This run uses the IHP SG13G2 PDK with a modified .lib file. The gates' delay, capacitance and power values were changed, so the results differ from those of the original IHP SG13G2. The other PDK files (.lef, .gds, wire RC) are unchanged.

`src/rtl/serial_fa_mult_ctrl.sv`:
```
// Bit-serial shift-and-add multiplier built around one full-adder cell.
// Each partial product rb[p]*ra is added into a rotating 2N-bit accumulator
// one bit per cycle. Every pass takes 2N cycles, so latency is fixed at 2N*N cycles.

module serial_fa_mult_fa (
    input  logic x,
    input  logic y,
    input  logic cin,
    output logic s,
    output logic co
);
    assign s  = x ^ y ^ cin;
    assign co = (x & y) | (cin & (x ^ y));
endmodule

module serial_fa_mult_ctrl #(
    parameter int N = 4
) (
    input  logic           clk,
    input  logic           rst,
    input  logic           start,
    input  logic [N-1:0]   a,
    input  logic [N-1:0]   b,
    output logic           busy,
    output logic           done,
    output logic [2*N-1:0] product
);
    localparam int PW = $clog2(N);
    localparam int KW = $clog2(2 * N);

    typedef enum logic [1:0] {S_IDLE, S_ADD, S_DONE} state_t;

    state_t          state_q, state_d;
    logic [N-1:0]    ra_q, ra_d;
    logic [N-1:0]    rb_q, rb_d;
    logic [2*N-1:0]  acc_q, acc_d;
    logic            carry_q, carry_d;
    logic [PW-1:0]   p_q, p_d;
    logic [KW-1:0]   k_q, k_d;
    logic [2*N-1:0]  product_q, product_d;
    logic            busy_q, busy_d;
    logic            done_q, done_d;

    logic            last_bit, last_pass;
    logic [KW-1:0]   kmp;
    logic            in_win;
    logic [N-1:0]    ra_sh, rb_sh;
    logic            fa_x, fa_y, fa_cin, fa_s, fa_co;

    assign last_bit  = (k_q == KW'(2 * N - 1));
    assign last_pass = (p_q == PW'(N - 1));

    // Partial-product bit selection: ra[k-p] is only in range while p <= k < p+N
    always_comb begin
        kmp    = k_q - KW'(p_q);
        in_win = (k_q >= KW'(p_q)) && (kmp < KW'(N));
        ra_sh  = ra_q >> kmp;
        rb_sh  = rb_q >> p_q;
        fa_x   = acc_q[0];
        fa_y   = in_win & ra_sh[0] & rb_sh[0];
        fa_cin = (k_q != '0) & carry_q;
    end

    serial_fa_mult_fa u_fa (
        .x   (fa_x),
        .y   (fa_y),
        .cin (fa_cin),
        .s   (fa_s),
        .co  (fa_co)
    );

    // State register
    always_ff @(posedge clk) begin
        if (rst) begin
            state_q <= S_IDLE;
        end else begin
            state_q <= state_d;
        end
    end

    // Next-state logic
    always_comb begin
        state_d = state_q;
        case (state_q)
            S_IDLE:  if (start) state_d = S_ADD;
            S_ADD:   if (last_bit && last_pass) state_d = S_DONE;
            S_DONE:  state_d = S_IDLE;
            default: state_d = S_IDLE;
        endcase
    end

    // Output decode from the next state so busy/done come straight out of flops
    always_comb begin
        busy_d = (state_d == S_ADD);
        done_d = (state_d == S_DONE);
    end

    // Datapath next-values: operand latch, accumulator rotation, counters, result
    always_comb begin
        ra_d      = ra_q;
        rb_d      = rb_q;
        acc_d     = acc_q;
        carry_d   = carry_q;
        p_d       = p_q;
        k_d       = k_q;
        product_d = product_q;
        case (state_q)
            S_IDLE: begin
                if (start) begin
                    ra_d    = a;
                    rb_d    = b;
                    acc_d   = '0;
                    carry_d = 1'b0;
                    p_d     = '0;
                    k_d     = '0;
                end
            end
            S_ADD: begin
                acc_d = {fa_s, acc_q[2*N-1:1]};
                if (last_bit) begin
                    // Top carry of a pass is always zero; drop it so the next pass starts clean
                    carry_d = 1'b0;
                    k_d     = '0;
                    if (last_pass) begin
                        p_d       = '0;
                        product_d = {fa_s, acc_q[2*N-1:1]};
                    end else begin
                        p_d = p_q + PW'(1);
                    end
                end else begin
                    carry_d = fa_co;
                    k_d     = k_q + KW'(1);
                end
            end
            default: ;
        endcase
    end

    // Datapath and output registers
    always_ff @(posedge clk) begin
        if (rst) begin
            ra_q      <= '0;
            rb_q      <= '0;
            acc_q     <= '0;
            carry_q   <= 1'b0;
            p_q       <= '0;
            k_q       <= '0;
            product_q <= '0;
            busy_q    <= 1'b0;
            done_q    <= 1'b0;
        end else begin
            ra_q      <= ra_d;
            rb_q      <= rb_d;
            acc_q     <= acc_d;
            carry_q   <= carry_d;
            p_q       <= p_d;
            k_q       <= k_d;
            product_q <= product_d;
            busy_q    <= busy_d;
            done_q    <= done_d;
        end
    end

    assign busy    = busy_q;
    assign done    = done_q;
    assign product = product_q;

endmodule

```
`config.mk`:
```
export PLATFORM = ihp-sg13g2
export DESIGN_NAME = serial_fa_mult_ctrl
export DESIGN_NICKNAME = d
export VERILOG_FILES = /design/src/rtl/serial_fa_mult_ctrl.sv
export SDC_FILE = /design/constraint.sdc
export NUM_CORES = 1
export LEC_CHECK = 0
export BUFFER_PORTS_ARGS = -buffer_cell sg13g2_buf_2
export CAP_MARGIN = 20
export CORE_ASPECT_RATIO = 0.6
export CORE_UTILIZATION = 29
export CTS_BUF_LIST = sg13g2_buf_8 sg13g2_buf_16
export CTS_CLUSTER_SIZE = 4
export DETAILED_ROUTE_END_ITERATION = 6
export GPL_ROUTABILITY_DRIVEN = 0
export HOLD_SLACK_MARGIN = 0.02
export LIB_FILES = /design/modified/sg13g2_stdcell_typ_1p20V_25C.lib
export RECOVER_POWER = 100
export SETUP_SLACK_MARGIN = 0.15
export SYNTH_ARGS = -nofsm -noshare
export SYNTH_HDL_FRONTEND = slang
export SYNTH_SLANG_ARGS = --single-unit
```
`constraint.sdc`:
```
create_clock -name clk -period 2.05 [get_ports clk]
set_input_delay 0.205 -clock clk [delete_from_list [all_inputs] [get_ports clk]]
set_output_delay 0.205 -clock clk [all_outputs]
set_load 0.02 [all_outputs]
```
`ihp-sg13g2_excerpts/config.mk`:
```
# Some lines of ihp-sg13g2/config.mk
# The design's config.mk overrides what is set with ?=.
export DONT_USE_CELLS += \
sg13g2_lgcp_1 \
sg13g2_sighold \
sg13g2_slgcp_1 \
sg13g2_dfrbp_2
export IO_PLACER_V ?= Metal2
export IO_PLACER_H ?= Metal3
export CORE_MARGIN ?= 17.5
export PLACE_DENSITY ?= 0.65
export MIN_ROUTING_LAYER    ?= Metal2
export MAX_ROUTING_LAYER    ?= Metal5
```
`ihp-sg13g2_excerpts/tech.lef`:
```
# Some lines of ihp-sg13g2/lef/sg13g2_tech.lef
LAYER Metal1
  TYPE ROUTING ;
  DIRECTION HORIZONTAL ;
  PITCH 0.42 ;
  WIDTH 0.16 ;
END Metal1
LAYER Metal2
  TYPE ROUTING ;
  DIRECTION VERTICAL ;
  PITCH 0.48 ;
  WIDTH 0.20 ;
END Metal2
LAYER Metal3
  TYPE ROUTING ;
  DIRECTION HORIZONTAL ;
  PITCH 0.42 ;
  WIDTH 0.20 ;
END Metal3
LAYER Metal4
  TYPE ROUTING ;
  DIRECTION VERTICAL ;
  PITCH 0.48 ;
  WIDTH 0.20 ;
END Metal4
LAYER Metal5
  TYPE ROUTING ;
  DIRECTION HORIZONTAL ;
  PITCH 0.42 ;
  WIDTH 0.20 ;
END Metal5
# Some lines of ihp-sg13g2/lef/sg13g2_stdcell.lef
SITE CoreSite
  CLASS CORE ;
  SIZE 0.48 BY 3.78 ;
END CoreSite
```
`ihp-sg13g2_excerpts/setRC.tcl`:
```
# Some lines of ihp-sg13g2/setRC.tcl
# kohm/um and pF/um, for estimates until the routed wires are extracted.
set_layer_rc -layer Metal2 -resistance 2.53519E-03 -capacitance 1.69121E-04
set_layer_rc -layer Metal3 -resistance 1.54329E-03 -capacitance 1.82832E-04
set_layer_rc -layer Metal4 -resistance 6.31424E-04 -capacitance 1.66454E-04
set_layer_rc -layer Metal5 -resistance 6.84051E-04 -capacitance 8.57431E-05
set_wire_rc -signal -resistance 2.07259E-03 -capacitance 1.73072E-04
set_wire_rc -clock -resistance 2.48603E-03 -capacitance 1.44812E-04
```
`ihp-sg13g2_excerpts/modified/cells.lib`:
```
/* modified .lib (not the original values) */
/* An excerpt, not the whole library; the values are the modified ones that the flow read. It holds,
   for a selection of cell families, the type with the most total area after synthesis of run 1.
   Some cells of the worst setup path after layout of run 1 are included. Some of that path's arcs
   have their delay table, with only the index points near the path's slews and loads. The other
   tables are samples, cut to their first index points. Everything else is left out. */
/* /design/modified/sg13g2_stdcell_typ_1p20V_25C.lib (modified) */
library (sg13g2_stdcell_typ_1p20V_25C) {
  delay_model : table_lookup;
  capacitive_load_unit (1,pf);
  leakage_power_unit : "1pW";
  time_unit : "1ns";
  voltage_unit : "1V";
  nom_voltage : 1.2;
  power_lut_template (POWER_7x7ds1) {
    variable_1 : input_transition_time;
    variable_2 : total_output_net_capacitance;
  }
  lu_table_template (TIMING_DELAY_7x7ds1) {
    variable_1 : input_net_transition;
    variable_2 : total_output_net_capacitance;
  }
  power_lut_template (passive_POWER_7x1ds1) {
    variable_1 : input_transition_time;
  }
  cell (sg13g2_a21oi_1) {
    area : 9.072;
    cell_leakage_power : 112.187;
    pin (Y) {
      direction : "output";
      function : "!((A1*A2)+B1)";
      timing () {
        related_pin : "A1";
        timing_sense : negative_unate;
        timing_type : combinational;
        cell_rise (TIMING_DELAY_7x7ds1) {
          index_1 ("0.0186, 0.0966");
          index_2 ("0.001, 0.0234");
          values ( \
            "0.0497248, 0.189425", \
            "0.0770067, 0.223832" \
          );
        }
      }
      internal_power () {
        related_pin : "B1";
        rise_power (POWER_7x7ds1) {
          index_1 ("0.0186, 0.0966, 0.174");
          index_2 ("0.001, 0.0234");
          values ( \
            "0.00255754, 0.00306783", \
            "0.00248975, 0.00278401", \
            "0.00266538, 0.00269671" \
          );
        }
      }
    }
    pin (A1) {
      direction : "input";
      capacitance : 0.00367698;
    }
    pin (A2) {
      direction : "input";
      capacitance : 0.00372038;
    }
    pin (B1) {
      direction : "input";
      capacitance : 0.00351151;
    }
  }
  cell (sg13g2_and2_1) {
    area : 9.072;
    cell_leakage_power : 165.132;
    pin (X) {
      direction : "output";
      function : "(A*B)";
      timing () {
        related_pin : "A";
        timing_sense : positive_unate;
        timing_type : combinational;
        cell_rise (TIMING_DELAY_7x7ds1) {
          index_1 ("0.0186, 0.0966, 0.174");
          index_2 ("0.001, 0.0234");
          values ( \
            "0.0643086, 0.13103", \
            "0.0955326, 0.163198", \
            "0.116023, 0.184489" \
          );
        }
      }
    }
    pin (A) {
      direction : "input";
      capacitance : 0.00355958;
    }
    pin (B) {
      direction : "input";
      capacitance : 0.00355057;
    }
  }
  cell (sg13g2_buf_1) {
    area : 7.2576;
    pin (X) {
      direction : "output";
      function : "A";
      timing () {
        related_pin : "A";
        timing_sense : positive_unate;
        timing_type : combinational;
        cell_fall (TIMING_DELAY_7x7ds1) {
          index_1 ("0.0186, 0.0966");
          index_2 ("0.0234, 0.039, 0.0648, 0.108");
          values ( \
            "0.060419, 0.0799534, 0.112094, 0.165842", \
            "0.0795962, 0.0991676, 0.131334, 0.185088" \
          );
        }
      }
    }
    pin (A) {
      direction : "input";
      capacitance : 0.00262553;
    }
  }
  cell (sg13g2_buf_16) {
    area : 45.36;
    cell_leakage_power : 1302.27;
    pin (X) {
      direction : "output";
      function : "A";
    }
    pin (A) {
      direction : "input";
      capacitance : 0.0197779;
    }
  }
  cell (sg13g2_dfrbpq_1) {
    area : 48.9888;
    cell_leakage_power : 413.518;
    pin (Q) {
      direction : "output";
      function : "IQ";
      timing () {
        related_pin : "CLK";
        timing_sense : non_unate;
        timing_type : rising_edge;
        cell_rise (TIMING_DELAY_7x7ds1) {
          index_1 ("0.0186, 0.0966");
          index_2 ("0.001, 0.0234");
          values ( \
            "0.157875, 0.223772", \
            "0.195822, 0.262299" \
          );
        }
      }
    }
    pin (CLK) {
      direction : "input";
      capacitance : 0.00398834;
      internal_power () {
        rise_power (passive_POWER_7x1ds1) {
          index_1 ("0.0186, 0.0966");
          values ( \
            "0.0128143, 0.0123662" \
          );
        }
      }
    }
    pin (D) {
      direction : "input";
      capacitance : 0.00204425;
    }
    pin (RESET_B) {
      direction : "input";
      capacitance : 0.00732479;
    }
    ff (IQ,IQN) {
      clear : "RESET_B'";
      clocked_on : "CLK";
      next_state : "D";
    }
  }
  cell (sg13g2_inv_1) {
    area : 5.4432;
    cell_leakage_power : 63.6332;
    pin (Y) {
      direction : "output";
      function : "!(A)";
      timing () {
        related_pin : "A";
        timing_sense : negative_unate;
        timing_type : combinational;
        cell_rise (TIMING_DELAY_7x7ds1) {
          index_1 ("0.0186, 0.0966");
          index_2 ("0.001, 0.0234, 0.039");
          values ( \
            "0.0164518, 0.0679175, 0.10251", \
            "0.0318667, 0.101903, 0.137874" \
          );
        }
      }
    }
    pin (A) {
      direction : "input";
      capacitance : 0.00441587;
    }
  }
  cell (sg13g2_mux4_1) {
    area : 38.1024;
    cell_leakage_power : 330.132;
    pin (X) {
      direction : "output";
      function : "(A0*(!S0*!S1))+(A1*(S0*!S1))+(A2*(!S0*S1))+(A3*(S0*S1))";
      timing () {
        related_pin : "A0";
        timing_sense : positive_unate;
        timing_type : combinational;
        cell_rise (TIMING_DELAY_7x7ds1) {
          index_1 ("0.0186, 0.0966");
          index_2 ("0.001, 0.0234");
          values ( \
            "0.112744, 0.178084", \
            "0.139766, 0.205216" \
          );
        }
      }
    }
    pin (A0) {
      direction : "input";
      capacitance : 0.00292152;
    }
    pin (A1) {
      direction : "input";
      capacitance : 0.00289773;
    }
    pin (A2) {
      direction : "input";
      capacitance : 0.0029201;
    }
    pin (A3) {
      direction : "input";
      capacitance : 0.00298495;
    }
    pin (S0) {
      direction : "input";
      capacitance : 0.00866122;
    }
    pin (S1) {
      direction : "input";
      capacitance : 0.00526895;
    }
  }
  cell (sg13g2_nand2_1) {
    area : 7.2576;
    cell_leakage_power : 60.1217;
    pin (Y) {
      direction : "output";
      function : "!(A*B)";
      timing () {
        related_pin : "B";
        timing_sense : negative_unate;
        timing_type : combinational;
        cell_fall (TIMING_DELAY_7x7ds1) {
          index_1 ("0.174, 0.3294");
          index_2 ("0.001, 0.0234");
          values ( \
            "0.0613961, 0.162978", \
            "0.0766365, 0.205496" \
          );
        }
      }
      internal_power () {
        related_pin : "B";
        rise_power (POWER_7x7ds1) {
          index_1 ("0.0186, 0.0966");
          index_2 ("0.001, 0.0234, 0.039");
          values ( \
            "0.00153452, 0.00165058, 0.00163117", \
            "0.00141451, 0.0015435, 0.00154758" \
          );
        }
      }
    }
    pin (A) {
      direction : "input";
      capacitance : 0.00305909;
    }
    pin (B) {
      direction : "input";
      capacitance : 0.00315681;
    }
  }
  cell (sg13g2_nor2_1) {
    area : 7.2576;
    cell_leakage_power : 91.2159;
    pin (Y) {
      direction : "output";
      function : "!(A+B)";
    }
    pin (A) {
      direction : "input";
      capacitance : 0.00364882;
    }
    pin (B) {
      direction : "input";
      capacitance : 0.00350287;
    }
  }
  cell (sg13g2_nor2b_1) {
    area : 9.072;
    pin (Y) {
      direction : "output";
      function : "!(A+!B_N)";
      timing () {
        related_pin : "B_N";
        timing_sense : positive_unate;
        timing_type : combinational;
        cell_rise (TIMING_DELAY_7x7ds1) {
          index_1 ("0.0186, 0.0966");
          index_2 ("0.001, 0.0234, 0.039");
          values ( \
            "0.0632637, 0.178815, 0.257835", \
            "0.0927775, 0.208547, 0.287809" \
          );
        }
      }
    }
    pin (A) {
      direction : "input";
      capacitance : 0.00350818;
    }
    pin (B_N) {
      direction : "input";
      capacitance : 0.00271912;
    }
  }
  cell (sg13g2_o21ai_1) {
    area : 9.072;
    cell_leakage_power : 101.312;
    pin (Y) {
      direction : "output";
      function : "!((A1+A2)*B1)";
      timing () {
        related_pin : "A1";
        timing_sense : negative_unate;
        timing_type : combinational;
        cell_rise (TIMING_DELAY_7x7ds1) {
          index_1 ("0.0186, 0.0966");
          index_2 ("0.001, 0.0234, 0.039");
          values ( \
            "0.0447838, 0.14983, 0.221759", \
            "0.0638834, 0.171541, 0.24366" \
          );
        }
      }
    }
    pin (A1) {
      direction : "input";
      capacitance : 0.00445045;
    }
    pin (A2) {
      direction : "input";
      capacitance : 0.00440959;
    }
    pin (B1) {
      direction : "input";
      capacitance : 0.00423671;
    }
  }
  cell (sg13g2_or2_1) {
    area : 9.072;
    cell_leakage_power : 80.4265;
    pin (X) {
      direction : "output";
      function : "(A+B)";
      timing () {
        related_pin : "A";
        timing_sense : positive_unate;
        timing_type : combinational;
        cell_rise (TIMING_DELAY_7x7ds1) {
          index_1 ("0.0186, 0.0966, 0.174");
          index_2 ("0.001, 0.0234, 0.039");
          values ( \
            "0.042275, 0.0917557, 0.124331", \
            "0.0701478, 0.120021, 0.152636", \
            "0.0881227, 0.138648, 0.171232" \
          );
        }
      }
    }
    pin (A) {
      direction : "input";
      capacitance : 0.00370312;
    }
    pin (B) {
      direction : "input";
      capacitance : 0.00344568;
    }
  }
  cell (sg13g2_tiehi) {
    area : 7.2576;
    cell_leakage_power : 38.9043;
    pin (L_HI) {
      direction : "output";
      function : "1";
    }
  }
  cell (sg13g2_xnor2_1) {
    area : 14.5152;
    cell_leakage_power : 132.442;
    pin (Y) {
      direction : "output";
      function : "!(A^B)";
      timing () {
        related_pin : "A";
        timing_sense : non_unate;
        timing_type : combinational;
        cell_rise (TIMING_DELAY_7x7ds1) {
          index_1 ("0.0186, 0.0966");
          index_2 ("0.001, 0.0234");
          values ( \
            "0.0495005, 0.169638", \
            "0.0745634, 0.198911" \
          );
        }
      }
    }
    pin (A) {
      direction : "input";
      capacitance : 0.00775807;
    }
    pin (B) {
      direction : "input";
      capacitance : 0.00702187;
    }
  }
}
```
# results with the modified .lib
The excerpt's cells in the synthesized netlist of run 1
{"cell_type": "dfrbpq_1", "count": 32, "area_um2": 1567.6}
{"cell_type": "nand2_1", "count": 28, "area_um2": 203.2}
{"cell_type": "a21oi_1", "count": 21, "area_um2": 190.5}
{"cell_type": "o21ai_1", "count": 13, "area_um2": 117.9}
{"cell_type": "buf_16", "count": 2, "area_um2": 90.7}
{"cell_type": "nor2_1", "count": 12, "area_um2": 87.1}
{"cell_type": "xnor2_1", "count": 6, "area_um2": 87.1}
{"cell_type": "mux4_1", "count": 2, "area_um2": 76.2}
{"cell_type": "buf_1", "count": 9, "area_um2": 65.3}
{"cell_type": "nor2b_1", "count": 6, "area_um2": 54.4}
{"cell_type": "and2_1", "count": 2, "area_um2": 18.1}
{"cell_type": "or2_1", "count": 1, "area_um2": 9.1}
{"cell_type": "tiehi", "count": 1, "area_um2": 7.3}
{"cell_type": "inv_1", "count": 1, "area_um2": 5.4}
{"cell_type": "other types (11)", "count": 29, "area_um2": 308.1}
{"cell_type": "total", "count": 165, "area_um2": 2888.2}

Worst setup path after layout of run 1, arc by arc
With extracted wires. A load is pins plus wire; the timer also models wire resistance, so a delay can differ from the table's value at that load.
{"block": "layout_path_start", "kind": "reg2reg", "launch_clk_at_ns": 0.0914}
{"cell_type": "dfrbpq_1", "arc": "CLK -> Q", "edges": "rise -> rise", "input_wire_delay_ns": 0.0000, "in_slew_ns": 0.0144, "fanout": 4, "output_load_pF": 0.0162, "cell_delay_ns": 0.2004}
{"cell_type": "nor2b_1", "arc": "B_N -> Y", "edges": "rise -> rise", "input_wire_delay_ns": 0.0001, "in_slew_ns": 0.0745, "fanout": 7, "output_load_pF": 0.0353, "cell_delay_ns": 0.2605}
{"cell_type": "nand2_1", "arc": "B -> Y", "edges": "rise -> fall", "input_wire_delay_ns": 0.0004, "in_slew_ns": 0.2649, "fanout": 3, "output_load_pF": 0.0120, "cell_delay_ns": 0.1280}
{"cell_type": "buf_1", "arc": "A -> X", "edges": "fall -> fall", "input_wire_delay_ns": 0.0001, "in_slew_ns": 0.0896, "fanout": 8, "output_load_pF": 0.0479, "cell_delay_ns": 0.1078}
{"cell_type": "nor2_1", "arc": "A -> Y", "edges": "fall -> rise", "input_wire_delay_ns": 0.0004, "in_slew_ns": 0.0857, "fanout": 8, "output_load_pF": 0.0426, "cell_delay_ns": 0.2730}
{"cell_type": "nand2_1", "arc": "B -> Y", "edges": "rise -> fall", "input_wire_delay_ns": 0.0006, "in_slew_ns": 0.3168, "fanout": 1, "output_load_pF": 0.0042, "cell_delay_ns": 0.0933}
{"cell_type": "a21oi_1", "arc": "A1 -> Y", "edges": "fall -> rise", "input_wire_delay_ns": 0.0000, "in_slew_ns": 0.0586, "fanout": 1, "output_load_pF": 0.0066, "cell_delay_ns": 0.0996}
{"block": "layout_path_end", "t_arrival_ns": 1.2556, "required_time_ns": 2.0037, "setup_slack_ns": 0.7481}

# results with the modified .lib
==> flow_summary.yaml, run 1 <==
worst_setup_path:
  crit_top_cell: "nand2_1"
  slowest_delay_ns: 0.27
  cpMaxStageDelayCell: "nor2_1"
  cp_max_fo: 8
  worstPathArrival_ns: 1.26
  critPathLaunchType: "flip-flop"
  path_cells: "nor2b_1 > nand2_1 > buf_1 > nor2_1 > nand2_1 > a21oi_1"
  path_class: "flip-flop to flip-flop"
  required_ns: 2.00
  crit_path_end_kind: "flip-flop"
clock_network:
  cts_tree: "built"
  cts.sinks: 32
  holdBufCountCts: 0
  root_buffer: "buf_8"
  clk_pin_slew_worst_paths_ns: 0.01
  clock_latency_ns: 0.09
  cts-htree-levels: 3
  numCtsBuffers: 9
  clockBufferDepth: 2
  cts_setup_buffers: 0
  cts_resized: 0
yosys:
  yosysSeqAreaShare_pct: 54.3
  synth_cell_types: 25
  ys_warn_count: 1
  yosys-top-cells-area: "dfrbpq_1 (54%), nand2_1 (7.0%), a21oi_1 (6.6%)"
  yosysTopAreaCellShare_pct: 54.3
  synthCells: 165
  syn-cell-area_mm2: 0.00289
  avgSynthCellArea_um2: 17.5
  netlist.top_cell.by_area: "dfrbpq_1"
  synth_seq_cells: 32
cells_and_area:
  drive_gt1_share_pct: 8.44
  mostFrequentLayoutCells: "dfrbpq_1 (32), tiehi (32), nand2_1 (28)"
  fin_nets: 238
  insertedDiodeCount: 0
  area_growth_pct: 17.7
timing:
  fmax_mhz: 768
  finalClockSkew_ns: 0.00161
  fin_crit_ns: 1.30
  setup_slack_ns: 0.748
  rsz0062_at_grt: "no"
  setup_tns_ns: 0
  fin_crit_sh_pct: 63.5
  hold_viol_final: 0
  slew_headroom_pct: 87.4
  setup_viol: 0
  drv_fanout: 0
  final_max_slew_viol_count: 0
  tightest_slew_ns: 0.317
global_route:
  overflow: 0
  grt_max_degree: 9
  grt_usage_pct: 3.94
  grt_pass1_wl_um: 7760
  antenna_found_initial: 0
  grt_pass1_vias: 1326
flow_run:
  maxCapViolations: 0
pwr:
  clkPwrFrac_pct: 34.3
  p_per_area_mw_per_mm2: 481
  ir_drop_mv: 2.41
  p_seq_share_pct: 61.5
  swShare_pct: 15.8
  p_sw_uw: 258
  total_leakage_power_uw: 0.275
  combPwrFrac_pct: 4.2
  p_int_uw: 1380
route:
  post-route-drc-count: 0
  drtPass1Iterations: 4
  drt-vias-per-instance: 5.45
  wirelength_um: 4760
  post_drt_wl_per_cell_um: 21.1
  postRouteAntennaNets: 0
  drt-initial-drc-count: 60
  vias: 1226
place:
  port_buffers: 20
  dp_hpwl_um: 3740
  post-place-ws_ns: 0.893
floorplanning:
  tapCellCount: 0
  fp.dieW_um: 164
  start_util_pct: 29.8
  dieArea_mm2: 0.0184
  core_area_mm2: 0.00969
  row_count: 20
  die-height_um: 112
  ioPinCount: 21
hold_path:
  hp-class: "input port to flip-flop"
outcome:
  status: "complete, no violations"
[cell families after synthesis]
| family | share of synthesized area (%) |
|---|---|
| mux | 3.27 |
| simple gates | 18.2 |
| buf+inv | 6.41 |
| compound gates | 14.1 |
| flops | 54.3 |
| other cells | 0.251 |
| xor+xnor | 3.52 |
[sequential cells by signal, indices dropped and copies added, names as in the netlist]
register  flops
acc_q         8
carry_q       1
product       8
rb_q          4
k_q           3
ra_q          4
p_q           2
busy          1
done          1
[worst paths after layout]
| kind | endpoint | cells after the start | slack, ns | from |
|---|---|---|---|---|
| min reg2reg | product[7] | 2 | 0.29 | product[7] |
| max | product[3] | 6 | 0.75 | busy |
| min | acc_q[6] | 2 | 0.25 | rst |
| max reg2reg | product[3] | 6 | 0.75 | busy |
[power by group through the flow]
stage | Sequential [uW] | Clock [uW] | Combinational, uW
after floorplan | 1010 | 0 | 50.9
after global placement | 1010 | 0 | 67.3
after detailed placement | 1010 | 0 | 67.8
after CTS | 1010 | 571 | 68.1
after global routing | 1010 | 600 | 76.8
final | 1010 | 561 | 68.1
[metal layers]
metal	track usage (%)	wire length (um)	vias up
Metal1	-	-	681
Metal2	8.83	2430	538
Metal3	7.08	2290	7
Metal4	0	34	0
Metal5	0	0	-
[cells in the mapped netlist (all sizes together)]
| master | n |
|---|---|
| or2 | 1 |
| nand4 | 3 |
| tiehi | 1 |
| nor2b | 6 |
| xnor2 | 6 |
| xor2 | 1 |
| a21o | 1 |
| a21oi | 21 |
| dfrbpq | 32 |
| a22oi | 8 |
| inv | 1 |
| mux2 | 1 |
| mux4 | 2 |
| nand2 | 28 |
| nor3 | 3 |
| buf | 13 |
| and2 | 2 |
| nand3 | 3 |
| nor2 | 13 |
| nand2b | 6 |
| o21ai | 13 |
[per-stage QoR]
stage / util, % / std cells / hold WS (ns) / total power [uW] / cell area (um^2)
6_report: 35.1 / 225 / 0.251 / 1640 / 3400
5_1_grt: 35.1 / 225 / 0.254 / 1680 / 3400
3_5_place_dp: 33.1 / 216 / 0.282 / 1080 / 3210
2_1_floorplan: - / 196 / 0.264 / 1060 / 3110
4_1_cts: 35.3 / 225 / 0.251 / 1650 / 3420
3_3_place_gp: 33.1 / 216 / 0.292 / 1080 / 3210
[layout make-up]
cell class	count	area [um^2]
tie cells	32	232
multi-input cells	118	1120
flip-flops and latches	32	1570
clock buffers	9	212
repair buffers	33	258
inverters	1	5.44
fillers	655	6290
[critical path: cells and delay by family (launching register included)]
family	cells	cell delay [ns]
AOI/OAI and AO/OA	1	0.10
and+or+nand+nor	4	0.75
DFF	1	0.20
buffers and inverters	1	0.11
Power figures use the tool's default switching activity.
==> inputs of run 2 (changes only) <==
==> constraint.sdc (replaced) <==
create_clock -name clk -period 1.3 [get_ports clk]
set_input_delay 0.13 -clock clk [delete_from_list [all_inputs] [get_ports clk]]
set_output_delay 0.13 -clock clk [all_outputs]
set_load 0.02 [all_outputs]
# results with the modified .lib
==> run 2 against run 1 <==
  * Clock skew barely moved
  * Combinational power rose by 60%
  * Total power rose by 57%
  * Clock power rose by 57%
  * Setup slack got worse by 0.48 ns
  * Critical endpoint is now product[6]
  * Utilization rose by 0.26 points
  * Non-clock buffer count rose by 3
  * Maximum frequency rose by 26%
  * Final cell count rose by 1.3%
  * Critical path depth did not move
  * Cell area rose by 0.75%
==> flow_summary.yaml, run 2 (synthesis results as in run 1) <==
worst_setup_path:
  crit_path_end_kind: "flip-flop"
  required_ns: 1.26
  cpMaxStageDelayCell: "dfrbpq_1"
  worstPathArrival_ns: 0.99
  cp_max_fo: 8
  slowest_delay_ns: 0.21
  path_class: "flip-flop to flip-flop"
  critPathLaunchType: "flip-flop"
  crit_top_cell: "nand2_1"
  cpLargestDelayFamily: "simple AND/OR/NAND/NOR gates"
  path_cells: "nor2b_1 > buf_1 > nand2_1 > nor2_2 > nand2_1 > a21oi_1"
  path_buf_inv: 1
outcome:
  status: "complete, no violations"
route:
  post-route-drc-count: 0
  drt-initial-drc-count: 33
  wl_metal2_um: 2440
  postRouteAntennaNets: 0
  wirelength_um: 4600
  drt-vias-per-instance: 5.29
  metal3_length_um: 2150
  drtPass1Iterations: 4
  post_drt_wl_per_cell_um: 20.2
  vias: 1206
  wl_metal4_um: 9
timing:
  setup_viol: 0
  setup_tns_ns: 0
  hold_viol_final: 0
  fin_crit_ns: 1.03
  final_max_slew_viol_count: 0
  finalClockSkew_ns: 0.00152
  slew_headroom_pct: 92.7
  fin_crit_sh_pct: 79.6
  fmax_mhz: 967
  drv_fanout: 0
  rsz0062_at_grt: "no"
  tightest_slew_ns: 0.183
clock_network:
  root_buffer: "buf_8"
  clockBufferDepth: 2
  cts_resized: 0
  clk_pin_slew_worst_paths_ns: 0.01
  cts_setup_buffers: 0
  cts_tree: "built"
  cts-htree-levels: 3
  holdBufCountCts: 0
  numCtsBuffers: 9
  clock_latency_ns: 0.09
  cts.sinks: 32
cells_and_area:
  drive_gt1_share_pct: 8.77
  fin_nets: 241
  fillers: 652
  area_growth_pct: 18.6
  mostFrequentLayoutCells: "dfrbpq_1 (32), tiehi (32), nand2_1 (28)"
  insertedDiodeCount: 0
pwr:
  p_per_area_mw_per_mm2: 752
  total_leakage_power_uw: 0.275
  power_uw: 2580
  ir_drop_mv: 8.77
floorplanning:
  row_count: 20
  die-height_um: 112
  fp.dieW_um: 164
  core_area_mm2: 0.00969
  ioPinCount: 21
  tapCellCount: 0
  start_util_pct: 29.8
  dieArea_mm2: 0.0184
global_route:
  overflow: 0
  grt_pass1_wl_um: 7580
  antenna_found_initial: 0
  grt_usage_pct: 3.79
  grt_max_degree: 9
  grt_pass1_vias: 1294
hold_path:
  hp-class: "input port to flip-flop"
place:
  dp_hpwl_um: 3700
  port_buffers: 20
flow_run:
  maxCapViolations: 0
==> run 2: layer usage <==
layer   vias to the layer above  share of wire (%)  GRT usage, %
Metal1                      690                  -             -
Metal2                      514                 53          8.65
Metal3                        2                 47          6.70
Metal4                        0               0.20             0
Metal5                        -                  0             0
==> run 2: tightest hold or removal path: stages <==
cell	delay (ns)
buf_2	0.03
nand2_1	0.02
a21oi_1	0.05
==> run 2: power by group <==
| group | total, uW | switching [uW] | internal [uW] |
|---|---|---|---|
| registers | 1590 | 7.68 | 1580 |
| logic | 109 | 72.1 | 37.1 |
| clock network | 879 | 322 | 556 |
| total | 2580 | 402 | 2170 |
==> run 2: worst paths after layout <==
check / depth (start not counted) / from / slack [ns] / end
max: 6 / busy / 0.27 / product[6]
min reg2reg: 2 / product[7] / 0.29 / product[7]
max reg2reg: 6 / busy / 0.27 / product[6]
min: 3 / b[3] / 0.18 / rb_q[3]
==> run 2: stage by stage <==
| step | hold slack (ns) | area (um^2) | cells | util, % | setup slack (ns) |
|---|---|---|---|---|---|
| finish | 0.182 | 3430 | 228 | 35.4 | 0.266 |
| CTS | 0.177 | 3440 | 228 | 35.5 | 0.257 |
| floorplan | 0.196 | 3110 | 196 | - | 0.300 |
| global placement | 0.276 | 3230 | 219 | 33.4 | 0.282 |
| detailed placement | 0.278 | 3230 | 219 | 33.4 | 0.265 |
| global route | 0.183 | 3430 | 228 | 35.4 | 0.162 |
==> run 2: layout make-up <==
class | instances | area, um^2 | share of cell area (%)
multi-input cells | 118 | 1130 | 32.9
flip-flops and latches | 32 | 1570 | 45.8
repair buffers | 36 | 279 | 8.16
tie cells | 32 | 232 | 6.78
clock buffers | 9 | 212 | 6.20
inverters | 1 | 5.44 | 0.159
==> inputs of run 3 (changes only) <==
--- a/config.mk
+++ b/config.mk
@@ -5,6 +5,7 @@
 export SDC_FILE = /design/constraint.sdc
 export NUM_CORES = 1
 export LEC_CHECK = 0
+export ABC_AREA = 1
 export BUFFER_PORTS_ARGS = -buffer_cell sg13g2_buf_2
 export CAP_MARGIN = 20
 export CORE_ASPECT_RATIO = 0.6
==> constraint.sdc (replaced) <==
create_clock -name clk -period 1.05 [get_ports clk]
set_input_delay 0.105 -clock clk [delete_from_list [all_inputs] [get_ports clk]]
set_output_delay 0.105 -clock clk [all_outputs]
set_load 0.02 [all_outputs]
# results with the modified .lib
==> run 3 against run 2 <==
  * The run now ends with setup timing unresolved
  * Flip-flop and latch count did not move
  * Sequential power up 25%
  * Total power rose by 29%
  * Wire length increased by 15%
  * Clock power increased by 32%
  * Maximum frequency fell by 8.2%
  * Critical path depth grew 12
  * Utilization up 3.5 points
  * Highest routed layer unchanged
==> flow_summary.yaml, run 3 <==
floorplanning:
  tapCellCount: 0
  core_area_mm2: 0.00991
  fp.dieW_um: 166
  row_count: 20
  die-height_um: 114
  start_util_pct: 30.3
  ioPinCount: 21
  dieArea_mm2: 0.0189
yosys:
  syn-cell-area_mm2: 0.00300
  synth-main-ff-cell: "dfrbpq_1"
  netlist.top_cell.by_area: "dfrbpq_1"
  ys_warn_count: 1
  synth_cell_types: 20
  synthCells: 214
  avgSynthCellArea_um2: 14.0
  synth_seq_cells: 32
  yosysSeqAreaShare_pct: 52.2
  yosysMostFrequentCell: "nand2_1"
  yosys-top-cells-area: "dfrbpq_1 (52%), nand2_1 (10%), o21ai_1 (9.4%)"
  yosysTopAreaCellShare_pct: 52.2
  ys_top_cells_by_count: "nand2_1 (43), inv_1 (42), dfrbpq_1 (32)"
route:
  drt-initial-drc-count: 85
  wl_metal2_um: 2690
  post_drt_wl_per_cell_um: 17.6
  postRouteAntennaNets: 0
  wirelength_um: 5300
  drtPass1Iterations: 4
  vias: 1438
  drt-vias-per-instance: 4.76
  post-route-drc-count: 0
  metal3_length_um: 2560
  wl_metal4_um: 55
timing:
  fmax_mhz: 887
  final_max_slew_viol_count: 0
  fin_crit_ns: 1.13
  setup_slack_ns: -0.0773
  slew_headroom_pct: 93.1
  setup_viol: 3
  fin_crit_sh_pct: 107
  hold_viol_final: 0
  finalClockSkew_ns: 0.00298
  rsz0062_at_grt: "yes"
  tightest_slew_ns: 0.172
  drv_fanout: 0
global_route:
  grt_max_degree: 9
  grt_usage_pct: 4.24
  antenna_found_initial: 0
  grt_pass1_wl_um: 8730
  grt_pass1_vias: 1510
  overflow: 0
hold_path:
  hp-class: "input port to flip-flop"
worst_setup_path:
  cp_max_fo: 4
  path_class: "flip-flop to flip-flop"
  worstPathArrival_ns: 1.11
  critPathLaunchType: "flip-flop"
  required_ns: 1.03
  crit_path_end_kind: "flip-flop"
clock_network:
  holdBufCountCts: 0
  clk_pin_slew_worst_paths_ns: 0.02
  clock_latency_ns: 0.09
  root_buffer: "buf_8"
  cts_tree: "built"
  clockBufferDepth: 2
  cts.sinks: 32
  cts-htree-levels: 3
  numCtsBuffers: 9
flow_run:
  maxCapViolations: 0
cells_and_area:
  mostFrequentLayoutCells: "inv_1 (49), nand2_1 (41), tiehi (32)"
  drive_gt1_share_pct: 15.9
  fin_cells: 302
  mostFrequentLayoutCell: "inv_1"
  area_growth_pct: 28.0
  fin_nets: 308
  insertedDiodeCount: 0
pwr:
  total_leakage_power_uw: 0.269
  power_uw: 3320
  ir_drop_mv: 9.05
  p_per_area_mw_per_mm2: 863
outcome:
  violations: "setup timing"
  status: "complete, but fails checks"
place:
  dp_hpwl_um: 4040
  port_buffers: 20
  dp_cells: 273
run 3: cell count changes after synthesis, sizes merged, moves of 3 or more:
cell / delta
nand2b: -5
nand2: +23
buf: -7
nor2: -3
nand3: +10
nor2b: -5
xnor2: -6
nand4: -3
inv: +45
o21ai: +18
a22oi: -8
run 3: worst max-delay path: stages (launching register included):
cell      delay [ns]
dfrbpq_2        0.22
inv_4           0.04
nor2_2          0.06
buf_1           0.04
buf_1           0.04
nand2_1         0.06
nand2_2         0.04
nand2_2         0.04
o21ai_1         0.04
buf_1           0.05
nand3_1         0.05
buf_2           0.05
nand3_1         0.04
buf_2           0.05
buf_1           0.04
nand2_2         0.04
nand2_1         0.03
nand2b_1        0.05
inv_1           0.03
run 3: report_power, final:
group,switching [uW],internal (uW)
clock,450,706
combinational,122,51.7
sequential,17.6,1970
total,590,2730
run 3: layout make-up:
cell class	instances	area, um^2
inverter	46	265
sequential	32	1570
multi-input combinational	129	1110
timing repair buffer	47	417
fill	676	6060
clock buffer	9	212
tie	32	232
clock inverter	7	38.1
run 3: path summary, 6_finish.rpt:
check,from,to,slack (ns),cells past startpoint
max,p_q[0],product[7],-0.08,18
min,rst,busy,0.12,2
max reg2reg,p_q[0],product[7],-0.08,18
min reg2reg,rb_q[0],rb_q[0],0.30,2
run 3: routing by layer:
| layer | track usage [%] | part of all wire, % | vias to the layer above |
|---|---|---|---|
| Metal1 | - | - | 833 |
| Metal2 | 9.76 | 51 | 598 |
| Metal3 | 7.49 | 48 | 7 |
| Metal4 | 0 | 1.0 | 0 |
| Metal5 | 0 | 0 | - |
run 3: per-stage QoR:
stage                     cell area (um^2)  hold WS, ns  worst slack [ns]  utilization, %  setup TNS [ns]
after floorplan                       3240        0.160             0.120               -               0
after global placement                3500        0.212            0.0287            35.4               0
after detailed placement              3500        0.211        -0.0000591            35.4      -0.0000591
after CTS                             3810        0.115           0.00351            38.4               0
after global routing                  3850        0.115            -0.191            38.8          -0.552
final                                 3850        0.118           -0.0773            38.8          -0.186
run 3: cells by family (layout without fill, tap and decap cells):
group,after synthesis,count (layout),share of synthesized area [%]
AOI/OAI and AO/OA,50,50,15.3
buffers and inverters,52,109,10.6
DFF,32,32,52.2
other,1,32,0.242
and+or+nand+nor,79,79,21.7
run 3: what timing repair did:
action,4_1_cts,5_1_grt
pin swaps,3,8
setup buffers,5,8
endpoints found under the setup margin,11,13
hold endpoints to repair,0,0
resized for setup,0,3
